--- src/rtl/riscv_cache_biu_ctrl.sv ---
// Cache-to-BIU burst engine: moves one cache block per command as a single
// incrementing burst (READWAY = line fill, WRITEWAY = dirty-way writeback).
module riscv_cache_biu_ctrl #(
    parameter  int XLEN       = 32,
    parameter  int PLEN       = 32,
    parameter  int BLOCK_SIZE = 32,
    localparam int BLK_BITS   = BLOCK_SIZE * 8,
    localparam int BURST_SIZE = BLK_BITS / XLEN
) (
    input  logic                clk_i,
    input  logic                rst_i,
    input  logic [1:0]          biucmd_i,
    input  logic [PLEN-1:0]     biucmd_adri_i,
    input  logic [BLK_BITS-1:0] biucmd_d_i,
    output logic [BLK_BITS-1:0] biucmd_q_o,
    output logic                biucmd_ack_o,
    output logic                biucmd_err_o,
    output logic                biucmd_busy_o,
    output logic                biu_stb_o,
    input  logic                biu_stb_ack_i,
    input  logic                biu_d_ack_i,
    output logic [PLEN-1:0]     biu_adri_o,
    output logic [2:0]          biu_size_o,
    output logic [2:0]          biu_type_o,
    output logic                biu_we_o,
    output logic [XLEN-1:0]     biu_d_o,
    input  logic [XLEN-1:0]     biu_q_i,
    input  logic                biu_ack_i,
    input  logic                biu_err_i
);

    typedef enum logic [1:0] {
        BIUCMD_NOP      = 2'd0,
        BIUCMD_READWAY  = 2'd1,
        BIUCMD_WRITEWAY = 2'd2
    } biucmd_t;

    typedef enum logic [1:0] {IDLE, REQ, XFER, DONE} state_t;

    localparam int       CW    = $clog2(BURST_SIZE) + 1;
    localparam logic [2:0] BSIZE = 3'($clog2(XLEN / 8));
    localparam logic [2:0] BTYPE = (BURST_SIZE == 16) ? 3'd7 :
                                   (BURST_SIZE == 8)  ? 3'd5 :
                                   (BURST_SIZE == 4)  ? 3'd3 :
                                   (BURST_SIZE == 1)  ? 3'd0 : 3'd1;

    state_t              state;
    logic [CW-1:0]       dcnt, acnt;
    logic [BLK_BITS-1:0] wblk;
    logic                cnt_en, beat, last, dbeat;

    // Beats only count once the request has been accepted; in the stb_ack
    // cycle itself the slave may already be returning the first beat.
    assign cnt_en = (state == REQ && biu_stb_ack_i) || state == XFER;
    assign beat   = cnt_en & biu_ack_i & ~biu_err_i;
    assign last   = beat && (acnt == CW'(BURST_SIZE - 1));
    assign dbeat  = cnt_en & biu_we_o & biu_d_ack_i & (dcnt != CW'(BURST_SIZE));

    assign biucmd_busy_o = (state != IDLE);

    // Write beat follows dcnt; once all beats are consumed the last one is held.
    always_comb begin
        biu_d_o = wblk[(BURST_SIZE-1)*XLEN +: XLEN];
        for (int n = 0; n < BURST_SIZE; n++)
            if (dcnt == CW'(n)) biu_d_o = wblk[n*XLEN +: XLEN];
    end

    always_ff @(posedge clk_i or posedge rst_i) begin
        if (rst_i) begin
            state        <= IDLE;
            dcnt         <= '0;
            acnt         <= '0;
            wblk         <= '0;
            biucmd_q_o   <= '0;
            biucmd_ack_o <= 1'b0;
            biucmd_err_o <= 1'b0;
            biu_stb_o    <= 1'b0;
            biu_we_o     <= 1'b0;
            biu_adri_o   <= '0;
            biu_size_o   <= '0;
            biu_type_o   <= '0;
        end else begin
            biucmd_ack_o <= 1'b0;
            biucmd_err_o <= 1'b0;
            case (state)
                IDLE: begin
                    if (biucmd_i == BIUCMD_READWAY || biucmd_i == BIUCMD_WRITEWAY) begin
                        state      <= REQ;
                        biu_stb_o  <= 1'b1;
                        biu_we_o   <= (biucmd_i == BIUCMD_WRITEWAY);
                        biu_adri_o <= biucmd_adri_i & ~PLEN'(BLOCK_SIZE - 1);
                        biu_size_o <= BSIZE;
                        biu_type_o <= BTYPE;
                        dcnt       <= '0;
                        acnt       <= '0;
                        if (biucmd_i == BIUCMD_WRITEWAY) wblk <= biucmd_d_i;
                    end
                end
                REQ, XFER: begin
                    if (cnt_en) begin
                        biu_stb_o <= 1'b0;
                        if (biu_err_i) begin
                            biucmd_err_o <= 1'b1;
                            biu_we_o     <= 1'b0;
                            state        <= IDLE;
                        end else begin
                            if (dbeat) dcnt <= dcnt + 1'b1;
                            if (beat) begin
                                acnt <= acnt + 1'b1;
                                if (!biu_we_o)
                                    for (int n = 0; n < BURST_SIZE; n++)
                                        if (acnt == CW'(n)) biucmd_q_o[n*XLEN +: XLEN] <= biu_q_i;
                            end
                            if (last) begin
                                state        <= DONE;
                                biu_we_o     <= 1'b0;
                                biucmd_ack_o <= 1'b1;
                            end else begin
                                state <= XFER;
                            end
                        end
                    end
                end
                DONE:    state <= IDLE;
                default: state <= IDLE;
            endcase
        end
    end

endmodule
--- config.mk ---
export PLATFORM = ihp-sg13g2
export DESIGN_NAME = riscv_cache_biu_ctrl
export DESIGN_NICKNAME = d
export VERILOG_FILES = /design/src/rtl/riscv_cache_biu_ctrl.sv
export SDC_FILE = /design/constraint.sdc
export NUM_CORES = 1
export LEC_CHECK = 0
export ABC_CLOCK_PERIOD_IN_PS = 9600
export BUFFER_PORTS_ARGS = -buffer_cell sg13g2_buf_4
export CORE_ASPECT_RATIO = 1.4
export CORE_MARGIN = 25
export CORE_UTILIZATION = 48
export CTS_CLUSTER_DIAMETER = 40
export CTS_CLUSTER_SIZE = 7
export DETAILED_ROUTE_END_ITERATION = 7
export MAX_ROUTING_LAYER = Metal4
export PLACE_DENSITY = 0.79
export RECOVER_POWER = 50
export SYNTH_ARGS = -nofsm -noshare
export SYNTH_HDL_FRONTEND = slang
export SYNTH_SLANG_ARGS = --single-unit
--- constraint.sdc ---
create_clock -name clk_i -period 9.6 [get_ports clk_i]
set_clock_uncertainty 0.15 [all_clocks]
set_input_delay 0.48 -clock clk_i [delete_from_list [all_inputs] [get_ports clk_i]]
set_output_delay 0.48 -clock clk_i [all_outputs]
set_load 0.02 [all_outputs]
-- Word level (Yosys, flattened, before mapping)
Index checks and enable logic that the tools add are counted.
- register bits: 555
- add/subtract/negate cells: 2
- eq/ne operators: 26
- muxes and demuxes: 37
- bitwise gates (word level): 7
- reduce and logical (&&, ||, !) cells: 25
- operators with widths (cell ; count):
    $mux W32 ; 8
    $reduce_and A6 Y1 ; 8
    $eq A4 B3 Y1 const B ; 8
    $mux W4 ; 7
    $eq A4 B2 Y1 const B ; 4
    $pmux W4 S2 ; 2
    $mux W1 ; 14
    $ne A2 B2 Y1 const B ; 5
    $reduce_and A5 Y1 ; 2
    $add A4 B1 Y4 const B ; 2
    $eq A4 B1 Y1 const B ; 2
    $logic_not A4 Y1 ; 2
    $eq A2 B2 Y1 const B ; 3
    $mux W2 ; 3
    $pmux W2 S3 ; 1
    $reduce_and A3 Y1 ; 2
    $and A1 B1 Y1 ; 5
    $eq A2 B1 Y1 const B ; 2
    $ne A4 B4 Y1 const B ; 1
    $pmux W1 S2 ; 2
    $reduce_and A2 Y1 ; 2
    $reduce_and A4 Y1 ; 1
    $reduce_bool A2 Y1 ; 2
    $ne A3 B3 Y1 const B ; 1
    5 further kinds ; 8

-- Longest topological paths before layout
Gate-level depths: netlist of the first run.
- word-level depth: 10
- depth in mapped cells: 10
- gate-level depth less buffers: 7

-- Worst setup path before layout of the first run
No wires, ideal clock.
- path type: register to output
- from: register dcnt[0]
- to: output biu_d_o[0]
- arrival: 1.083 ns
- data required time: 8.970 ns
- slack: 7.887 ns
- cell stages (with the launch flop): 7
- path through: dfrbpq_1 buf_2 buf_2 buf_1 mux2_1 a221oi_1 nor2_1
- longest elaborated chain between the ends: 9
- elaborated cells on any way between the ends: 16
- classes of those cells: eq/ne (7); mux (8); reduce/logical (1)
- RTL lines (element ; RTL line ; RTL):
    start: declaration ; 48 ; logic [CW-1:0] dcnt, acnt;
    start signal: assignment ; 107 ; if (dbeat) dcnt <= dcnt + 1'b1;
    $logic_not A4 Y1 ; 65 ; if (dcnt == CW'(n)) biu_d_o = wblk[n*XLEN +: XLEN];
    $mux W32 (7 in series) ; 65 ;
    $mux W32 * ; 65 ;
    end: declaration ; 26 ; output logic [XLEN-1:0] biu_d_o,
Mark *: on every way between the ends. The rest lies on a longest branch, timed or not.

-- Worst setup path in the final report of the first run
- from: register dcnt[0]
- to: output biu_d_o[30]
The elaborated chain is that of the path after synthesis.

==> summary.md, run 1 <==
| Metric | Value |
|---|---|
| Worst-Margin Slew | 874 ps |
| Row cnt | 93 |
| Antenna violations before repair | 0 |
| CTS tree | built |
| CP Capture Type | output port |
| Area of the multi-input gates | 14100 um2 |
| Tap cells | 0 |
| Sequential Area | 27100 um2 |
| Area Growth Syn to Fin | 29.0% |
| H-tree depth | 4 |
| Synth top area cells | dfrbpq_1 63%, mux2_1 24%, o21ai_1 2.2% |
| Routed WL | 119 mm |
| Hold worst-path end | biucmd_err_o |
| Min-delay src | biu_err_i |
| RR Endpoint | wblk[29] |
| Total negative slack | 0 ps |
| Most common cell after layout, fill and taps aside | mux2_1 |
| Largest net degree at the start of global routing | 17 |
| Sequential area share after synthesis | roughly 63% |
| Vias in the first global route | 18100 |
| Starting Density | 48.6% |
| CTS root buffer | buf_16 |
| DRT iter0 DRCs | 1073 |
| Quantity of I/O buffers inserted on ports | between 600 and 700 |
| Postcts setup bufs | 0 |
| Max-fanout violation count | 1 |
| Via count | 16600 |
| Worst r2r src | state[0] |
| Hold-fix buffers, CTS | 0 |
| Pleak | 2600 nW |
| Post-Syn Area | 43200 um2 |
| Unrepaired setup endpoints after global routing | no |
| Avg Cell Area, Syn | 25.4 um2 |
| WS Path Type | register to output port |
| Grt ovf | 0 |
| Fin. max-slew vios | 0 |
| Final Util | 62.7% |
| CP required | 8970 ps |
| Nets | about 2900 |
| Num CTS Buffers | 107 |
| Arrival @ worst endpoint | 2370 ps |
| Hpwl dp | 97.9 mm |
| First-pass GRT wire length | between 150 and 200 mm |
| Highest clock rate | 333 MHz |
| Max-cap violations | 0 |
| Core area | 88900 um2 |
| Synthesis Warnings | 1 |
| Status | finished with violations |
| Total power | 0.00870 W |
| Post_cts resized | 0 |
| Yosys cell types | 35 |
| Maximum vdd drop | 2290 uV |
| CTS sink count | 554 |
| Reg clk slew, reported paths | ~20 ps |
| Min-delay worst type | input port to register |
| Hold slack | 153 ps |
| Area leader, netlist | dfrbpq_1 |
| Commonest cells after routing, fill and taps aside | 570 x mux2_1, 554 x dfrbpq_1, 518 x buf_1 |
| Final GP Congestion | 0.817 |
| Tcrit/Tclk final | 31.3% |
| Crit path max fanout | 8 |
| Antenna viol nets, final | 0 |
| Max Buffers Root-to-Sink | 3 |
| WHS Path Cells | 3 |
| Number of setup violations in the final report | 0 |
| Fillers | around 4000 |
| Relative slew margins | 65.2% |
| Post-route non-filler standard cell count | 2570 |
| FF-to-FF path depth | 10 |
| # IOs | 659 |
| GRT Overall Usage | ~17% |
| DR pass1 iterations | 5 |
| Die area | 123000 um2 |
| Later-pin clock latency in the skew report | 330 ps |
| Yosys reg bits | 554 |
| Worst R2R Setup Slack | 6630 ps |
| Residual DRC | 0 |
| Worst setup SP type | register |
| Power per cell area | 156 nW/um2 |
| Die width | between 300 and 400 um |
| Violated checks | max-fanout violations |
| Via density | around 6.5 |
| Final hold vios | 0 |
| Crit path from | dcnt[0] |
| Placed insts | 2421 |
| Layout cell share with drive strength beyond 1 | 19.1% |
| Ant diodes | 0 |
| Post-Synthesis Cells | 1705 |
| Final min period | 3000 ps |
| Chip height | 405 um |
| Drt wl/cell | ~46 um |
| Post-synth top area share | 62.8% |
-- cells in the mapped netlist --
library cell / count
a221oi_1: 32
or3_1: 1
buf_16: 3
inv_2: 1
nor2b_1: 5
buf_1: 80
or2_1: 29
xnor2_1: 1
and2_1: 6
a22oi_1: 4
dfrbpq_1: 554
xor2_1: 1
nand3b_1: 1
nand2_1: 16
and2_2: 1
nand3_1: 4
nand4_1: 1
buf_8: 23
nand2b_1: 31
nor3_2: 2
and3_1: 2
o21ai_1: 104
nor3_1: 4
nor4_2: 1
inv_1: 10
a21o_1: 9
nor2_1: 79
a21oi_1: 69
buf_2: 35
inv_8: 1
nand2b_2: 2
tielo: 1
or4_1: 1
buf_4: 21
mux2_1: 570
-- state kept, by name (all words and copies together) (netlist names) --
| signal | count |
|---|---|
| biu_stb_o | 1 |
| state | 2 |
| biu_we_o | 1 |
| biu_adri_o | 27 |
| wblk | 256 |
| acnt | 4 |
| biucmd_ack_o | 1 |
| biu_size_o | 1 |
| biucmd_err_o | 1 |
| biucmd_q_o | 256 |
| dcnt | 4 |
-- worst max path at each step --
stage	endpoint
global placement	wblk[205]
global route	biu_d_o[30]
detailed placement	wblk[205]
CTS	biu_d_o[30]
floorplan	acnt[0]
finish	biu_d_o[30]
-- critical path: stages (launching register included) --
cell,delay [ps]
dfrbpq_1,240
buf_1,180
buf_1,260
buf_1,280
buf_1,240
buf_1,210
mux2_1,240
a221oi_1,150
nor2_1,120
buf_4,110
-- stage by stage --
step | cell area, um2 | setup slack (ps)
6_report | 55800 | 6600
5_1_grt | 55800 | 6390
4_1_cts | 57900 | 6550
3_5_place_dp | 52400 | 6740
3_3_place_gp | 52400 | 6810
2_1_floorplan | 43300 | 4090
-- cell families (layout without fill, tap and decap cells) --
group / Yosys count / count (layout) / synth area share (%)
other cells: 1 / 8 / 0.0168
flops: 554 / 554 / 62.8
mux: 570 / 570 / 23.9
xor+xnor: 2 / 2 / 0.0671
buf+inv: 174 / 1032 / 4.54
compound gates: 218 / 218 / 5.07
simple gates: 186 / 186 / 3.65
-- final cells by class --
class | count | area share, %
flip-flops and latches | 554 | 48.7
multi-input cells | 976 | 25.3
repair buffers | 871 | 15.9
clock buffers | 119 | 9.52
clock inverters | 30 | 0.371
inverters | 12 | 0.120
tie cells | 8 | 0.104
-- power breakdown --
group	total, W	switching [W]	internal [W]
registers	0.00449	0.000291	0.00419
logic	0.00165	0.000827	0.000818
clock network	0.00257	0.000784	0.00178
-- layer usage --
layer / global-route usage, % / part of all wire, % / up-vias / wire length (um)
Metal3: 23.7 / 54 / 281 / 64100
Metal1: - / - / 8153 / -
Metal2: 25.5 / 44 / 8189 / 51900
Metal5: - / 0 / - / 0
Metal4: 0.281 / 2.2 / 0 / 2560
No activity file was read; power rests on OpenSTA's default activity.
==> inputs of run 2 (changes only) <==
Settings changed: ABC_CLOCK_PERIOD_IN_PS 9600 to 3000, CORE_UTILIZATION 48 to 53, PLACE_DENSITY 0.79 to 0.83.
Clock period 9.6 ns to 3 ns, I/O delays scaled along.
==> run 2 against run 1 <==
Clock power rose to 3.3 times the previous value. Critical path type unchanged. Critical path depth down 2. Non-clock buffer count up 324. Via count up 24%. Flip-flop and latch count unchanged. Combinational power rose to 3.6 times the previous value. Final cell count up 12%. The run still ends with max-fanout violations unresolved. Power rose to 3.3 times the previous value.
==> summary.md, run 2 (synthesis gave the netlist of run 1 again) <==
| Metric | Value |
|---|---|
| Status | finished with violations |
| Violated checks | max-fanout violations |
| GRT Overall Usage | 23.3% (+6.2 points) |
| Highest clock rate | 383 MHz |
| Tcrit/Tclk final | 86.9% |
| Quantity of I/O buffers inserted on ports | 645 (unchanged) |
| Maximum vdd drop | 5230 uV (+130%) |
| Worst r2r src | state[0] |
| H-tree depth | 4 (unchanged) |
| Residual DRC | 0 (unchanged) |
| Antenna viol nets, final | 0 (unchanged) |
| Clk pwr share | 29.0% (-0.5 points) |
| Commonest cells after routing, fill and taps aside | 570 x mux2_1, 554 x dfrbpq_1, 512 x buf_1 |
| Combinational fraction of design power | 20.4% (+1.5 points) |
| Core area | 81100 um2 (-8.8%) |
| WS Path Type | register to output port |
| Max-fanout violation count | 1 (unchanged) |
| Biggest regs | biucmd_q_o: 256 flops, wblk: 256 flops, biu_adri_o: 27 flops |
| Int Power | 0.0220 W (+220%) |
| Reg clk slew, reported paths | 20 ps (about the same) |
| Area of the multi-input gates | 14100 um2 (+0.18%) |
| Number of setup violations in the final report | 0 (unchanged) |
| Postcts setup bufs | 0 (unchanged) |
| DR WL Metal4 | 8.46 mm (+230%) |
| DR pass1 iterations | 5 (unchanged) |
| Area Growth Syn to Fin | 41.2% |
| Register share of total power | 50.6% (-1.0 points) |
| Hpwl dp | 95.4 mm (-2.6%) |
| Worst setup SP type | register |
| Crit path from | dcnt[1] |
| Layout cell share with drive strength beyond 1 | 17.3% (-1.8 points) |
| First-pass GRT wire length | 208 mm (+25%) |
| Most common cell after layout, fill and taps aside | mux2_1 |
| CTS sink count | 554 (unchanged) |
| GRT Max-Usage Layer | Metal2 |
| Arrival @ worst endpoint | 2310 ps (-60 ps) |
| Crit-path cells | buf_1 > buf_1 > nor3_1 > buf_1 > a221oi_1 > nor2_1 > buf_4 |
| Row cnt | 89 (-4.3%) |
| CP required | 2700 ps (-6270 ps) |
| Chip height | 388 um (-4.2%) |
| Via density | 7.13 (+10%) |
| Grt ovf | 0 (unchanged) |
| CTS root buffer | buf_16 |
| Fillers | 2528 (-36%) |
| Max Buffers Root-to-Sink | 3 (unchanged) |
| Antenna violations before repair | 0 (unchanged) |
| Wire length on Metal2 | 67.7 mm (+30%) |
| Largest net degree at the start of global routing | 17 (unchanged) |
| Tap cells | 0 (unchanged) |
| Nets | 3180 (+11%) |
| DRT iter0 DRCs | 1795 (+67%) |
| Drt wl/cell | 51.5 um (+12%) |
| Die area | 113000 um2 (-8.1%) |
| Sw Ratio | 23.8% (+2.0 points) |
| WL Metal3 | 72.5 mm (+13%) |
| Worst-Margin Slew | 758 ps (-115 ps) |
| Num CTS Buffers | 105 (-1.9%) |
| Metal2 Usage GRT | 39.1% (+14 points) |
| CP max stage delay | 630 ps (+350 ps) |
| Min-delay src | biucmd_i[1] |
| Most used cell, CP | buf_1 |
| Relative slew margins | 69.8% (+4.6 points) |
| Metal3 Usage GRT | 28.5% (+4.9 points) |
| Final GP Congestion | 0.838 (+2.5%) |
| Sequential Area | 27100 um2 (unchanged) |
| Fin. max-slew vios | 0 (unchanged) |
| Final hold vios | 0 (unchanged) |
| Total negative slack | 0 ps (unchanged) |
| Via count | 20600 (+24%) |
| Slowest cell on crit path | nor3_1 |
| Min-delay worst type | input port to register |
| Pleak | 1990 nW (-23%) |
| CP Capture Type | output port |
| Power per cell area | 472 nW/um2 (+200%) |
| Ant diodes | 0 (unchanged) |
| CTS tree | built |
| Die width | 291 um (-4.0%) |
| Max-cap violations | 0 (unchanged) |
| NetSw | 0.00687 W (+260%) |
| Routed WL | 149 mm (+25%) |
| GR Layer Usage Metal4 | 0.798% (+0.52 points) |
| Vias in the first global route | 21000 (+17%) |
| Final min period | 2610 ps |
| # IOs | 659 (unchanged) |
| Later-pin clock latency in the skew report | 320 ps (about the same) |
| Starting Density | 53.4% (+4.7 points) |
| Setup WS pre-CTS | 908 ps (-5830 ps) |
| Unrepaired setup endpoints after global routing | no |
| Post-route setup slack | 392 ps (-6210 ps) |
| Crit path max fanout | 8 (unchanged) |
## run 2: cell type report
cell class / count / area share [%]
sequential: 554 / 44.5
timing repair buffer: 1195 / 23.2
multi-input combinational: 976 / 23.2
clock buffer: 120 / 8.70
clock inverter: 23 / 0.253
inverter: 12 / 0.110
tie: 8 / 0.0951
## run 2: worst paths after layout
path | end | cells past startpoint | slack, ps
worst max-delay path | biu_d_o[16] | 7 | 390
worst min-delay path | biu_stb_o | 4 | 30
worst max register to register | biucmd_q_o[68] | 8 | 730
worst min register to register | wblk[209] | 1 | 160
max in group asynchronous | biu_adri_o[13] | 7 | 940
min in group asynchronous | biucmd_q_o[54] | 3 | 600
## run 2: timing repair
item,in CTS,in global routing
endpoints found under the hold margin,551,0
endpoints found under the setup margin,0,0
hold buffers,321,0
resized for setup,0,0
## run 2: power groups by stage
stage | Combinational (W) | Clock [W] | Sequential, W
after detailed placement | 0.00558 | 0 | 0.0144
final | 0.00587 | 0.00837 | 0.0146
after CTS | 0.00595 | 0.00815 | 0.0144
after floorplan | 0.00286 | 0 | 0.0146
after global routing | 0.00612 | 0.00858 | 0.0147
after global placement | 0.00550 | 0 | 0.0144
## run 2: per-layer routing
metal   up-vias  share of wire (%)
Metal1     8794                  -
Metal2    10600                 46
Metal3     1169                 49
Metal4        0                5.7
Metal5        -                  0
## run 2: through the flow
stage | area (um2) | utilization [%] | std cells | hold WS [ps] | total power [W]
after floorplan | 43300 | - | 1712 | 79.4 | 0.0174
after global placement | 52500 | 64.7 | 2424 | 144 | 0.0199
after detailed placement | 52500 | 64.7 | 2424 | 153 | 0.0200
after CTS | 63200 | 78.0 | 2888 | 23.1 | 0.0285
after global routing | 61000 | 75.3 | 2888 | 48.4 | 0.0294
final | 61000 | 75.3 | 2888 | 32.5 | 0.0288
## run 2: worst max-delay path, delay by kind of cell, from the launching register on
| family | cells | cell delay, ps |
|---|---|---|
| simple gates | 2 | 810 |
| flops | 1 | 200 |
| compound gates | 1 | 150 |
| buf+inv | 4 | 820 |
==> inputs of run 3 (changes only) <==
Settings changed: ABC_CLOCK_PERIOD_IN_PS 3000 to 3200, CORE_UTILIZATION 53 to 58, PLACE_DENSITY 0.83 to 0.89.
Clock period 3 ns to 3.2 ns, I/O delays scaled along.
==> run 3 against run 2 <==
The run still ends with max-fanout violations unresolved. Register-to-register slack improved by 70 ps. Power decreased by 5.0%. Critical path depth increased by 3. First-iteration DRC count increased by 70%. Setup slack improved by 62 ps. Flip-flop and latch count unchanged. Critical path type unchanged. Critical endpoint is now biu_d_o[30]. Largest cell class unchanged. Highest routed layer unchanged.
==> summary.md, run 3 (synthesis gave the netlist of run 1 again) <==
| Metric | Value |
|---|---|
| Residual DRC | 0 (unchanged) |
| Grt ovf | 0 (unchanged) |
| Max-cap violations | 0 (unchanged) |
| Worst R2R Setup Slack | 800 ps (+70 ps) |
| RR Endpoint | wblk[187] |
| Relative slew margins | 73.0% (+3.3 points) |
| Hpwl dp | 99.9 mm (+4.7%) |
| Status | finished with violations |
| Starting Density | 58.5% (+5.2 points) |
| Arrival @ worst endpoint | 2440 ps (+130 ps) |
| Core area | 73900 um2 (-8.9%) |
| Drt wl/cell | 57.7 um (+12%) |
| Maximum vdd drop | 7690 uV (+47%) |
| Chip height | 373 um (-3.8%) |
| Final min period | 2750 ps |
| WL Metal3 | 74.9 mm (+3.3%) |
| Final GP Congestion | 0.825 (-1.5%) |
| First-pass GRT wire length | 226 mm (+8.9%) |
| Min-delay worst type | input port to register |
| Power per cell area | 449 nW/um2 (-4.9%) |
| Max Buffers Root-to-Sink | 3 (unchanged) |
| CP required | 2890 ps (+190 ps) |
| Hold worst-path end | wblk[100] |
| CTS root buffer | buf_16 |
| Final Instance Area | 60900 um2 (-0.18%) |
| Quantity of I/O buffers inserted on ports | 645 (unchanged) |
| Fillers | 1838 (-27%) |
| CTS tree | built |
| Vias in the first global route | 21600 (+2.6%) |
| H-tree depth | 4 (unchanged) |
| Layout cell share with drive strength beyond 1 | 16.9% (-0.35 points) |
| Via density | 7.77 (+9.0%) |
| Ant diodes | 0 (unchanged) |
| Worst setup SP type | register |
| Nets | 3181 (+0.031%) |
| Max-fanout violation count | 1 (unchanged) |
| Num CTS Buffers | 101 (-3.8%) |
| Tap cells | 0 (unchanged) |
| Unrepaired setup endpoints after global routing | no |
| Post_cts resized | 0 (unchanged) |
| Wire length on Metal2 | 74.2 mm (+9.6%) |
| FF-to-FF path depth | 7 (-1) |
| WS Path Type | register to output port |
| Routed WL | 166 mm (+12%) |
| Worst-Margin Slew | 676 ps (-82.3 ps) |
| CTS sink count | 554 (unchanged) |
| Row cnt | 85 (-4.5%) |
| CP Capture Type | output port |
| Number of setup violations in the final report | 0 (unchanged) |
| Total power | 0.0274 W (-5.0%) |
| Die width | 281 um (-3.7%) |
| Later-pin clock latency in the skew report | 320 ps (about the same) |
| Largest net degree at the start of global routing | 17 (unchanged) |
| Fin. max-slew vios | 0 (unchanged) |
| DP Area | 52500 um2 (about the same) |
| Area Growth Syn to Fin | 40.9% |
| Commonest cells after routing, fill and taps aside | 570 x mux2_1, 554 x dfrbpq_1, 521 x buf_1 |
| DR WL Metal4 | 17.1 mm (+100%) |
| Violated checks | max-fanout violations |
| Worst r2r src | state[0] |
| Min-delay src | biucmd_i[0] |
| DRT iter0 DRCs | 3054 (+70%) |
| Antenna viol nets, final | 0 (unchanged) |
| Tcrit/Tclk final | 85.8% |
| DR pass1 iterations | 5 (unchanged) |
| Most common cell after layout, fill and taps aside | mux2_1 |
| Crit path max fanout | 8 (unchanged) |
| Pleak | 1570 nW (-21%) |
| Biggest regs | biucmd_q_o: 256 flops, wblk: 256 flops, biu_adri_o: 27 flops |
| WHS Path Cells | 3 (-1) |
| Antenna violations before repair | 0 (unchanged) |
| Die area | 105000 um2 (-7.4%) |
| GRT Overall Usage | 27.8% (+4.5 points) |
| Highest clock rate | 364 MHz |
| Reg clk slew, reported paths | 30 ps (about the same) |
| Final hold vios | 0 (unchanged) |
| Via count | 22400 (+8.8%) |
| Total negative slack | 0 ps (unchanged) |
| # IOs | 659 (unchanged) |
[run 3: cell count changes in the layout (fill, tap and decap cells not counted), moves of 2 or more]
cell,previous run,this run
inv_2,11,7
buf_2,7,4
buf_8,6,2
inv_4,2,0
buf_1,512,521
[run 3: layer usage]
metal,part of all wire (%),vias up,global-route usage (%)
Metal2,45,11600,49.0
Metal5,0,-,-
Metal4,10,0,2.30
Metal3,45,2059,31.3
Metal1,-,8776,-
[run 3: repair_timing]
action	4_1_cts	5_1_grt
setup buffers	0	0
hold endpoints to repair	548	0
hold buffers	320	0
[run 3: critical path, cell delays in order (launching register included)]
cell	delay, ps
dfrbpq_1	240
buf_1	160
buf_1	220
buf_1	270
buf_1	200
or2_1	140
a21oi_1	80
o21ai_1	150
o21ai_1	260
nor2_1	210
buf_4	170
[run 3: where the power goes]
part / total [W] / switching (W) / internal (W)
clock network: 0.00780 / 0.00257 / 0.00523
logic: 0.00579 / 0.00311 / 0.00268
registers: 0.0138 / 0.00120 / 0.0126
total: 0.0274 / 0.00688 / 0.0205
[run 3: final cells by class]
class	instances	area, um2	share of cell area, %
inverter	12	79.8	0.131
sequential	554	27100	44.5
multi-input combinational	976	14100	23.2
clock inverter	17	103	0.170
tie	8	58.1	0.0953
timing repair buffer	1200	14200	23.3
clock buffer	116	5220	8.56
[run 3: worst max path at each step]
stage,endpoint,from
floorplan,acnt[0],rst_i
global placement,biu_d_o[23],dcnt[0]
CTS,biu_d_o[23],dcnt[0]
finish,biu_d_o[30],dcnt[1]
detailed placement,biucmd_q_o[183],state[0]
global route,biu_d_o[17],dcnt[1]
[run 3: stage by stage]
stage | setup slack [ps] | hold slack (ps) | utilization [%] | std cells
2_1_floorplan | 310 | 89.4 | - | 1712
3_3_place_gp | 1090 | 146 | 71.1 | 2430
3_5_place_dp | 1040 | 153 | 71.1 | 2430
4_1_cts | 675 | 20.1 | 85.4 | 2883
5_1_grt | 354 | 59.5 | 82.5 | 2883
6_report | 453 | 75.1 | 82.5 | 2883
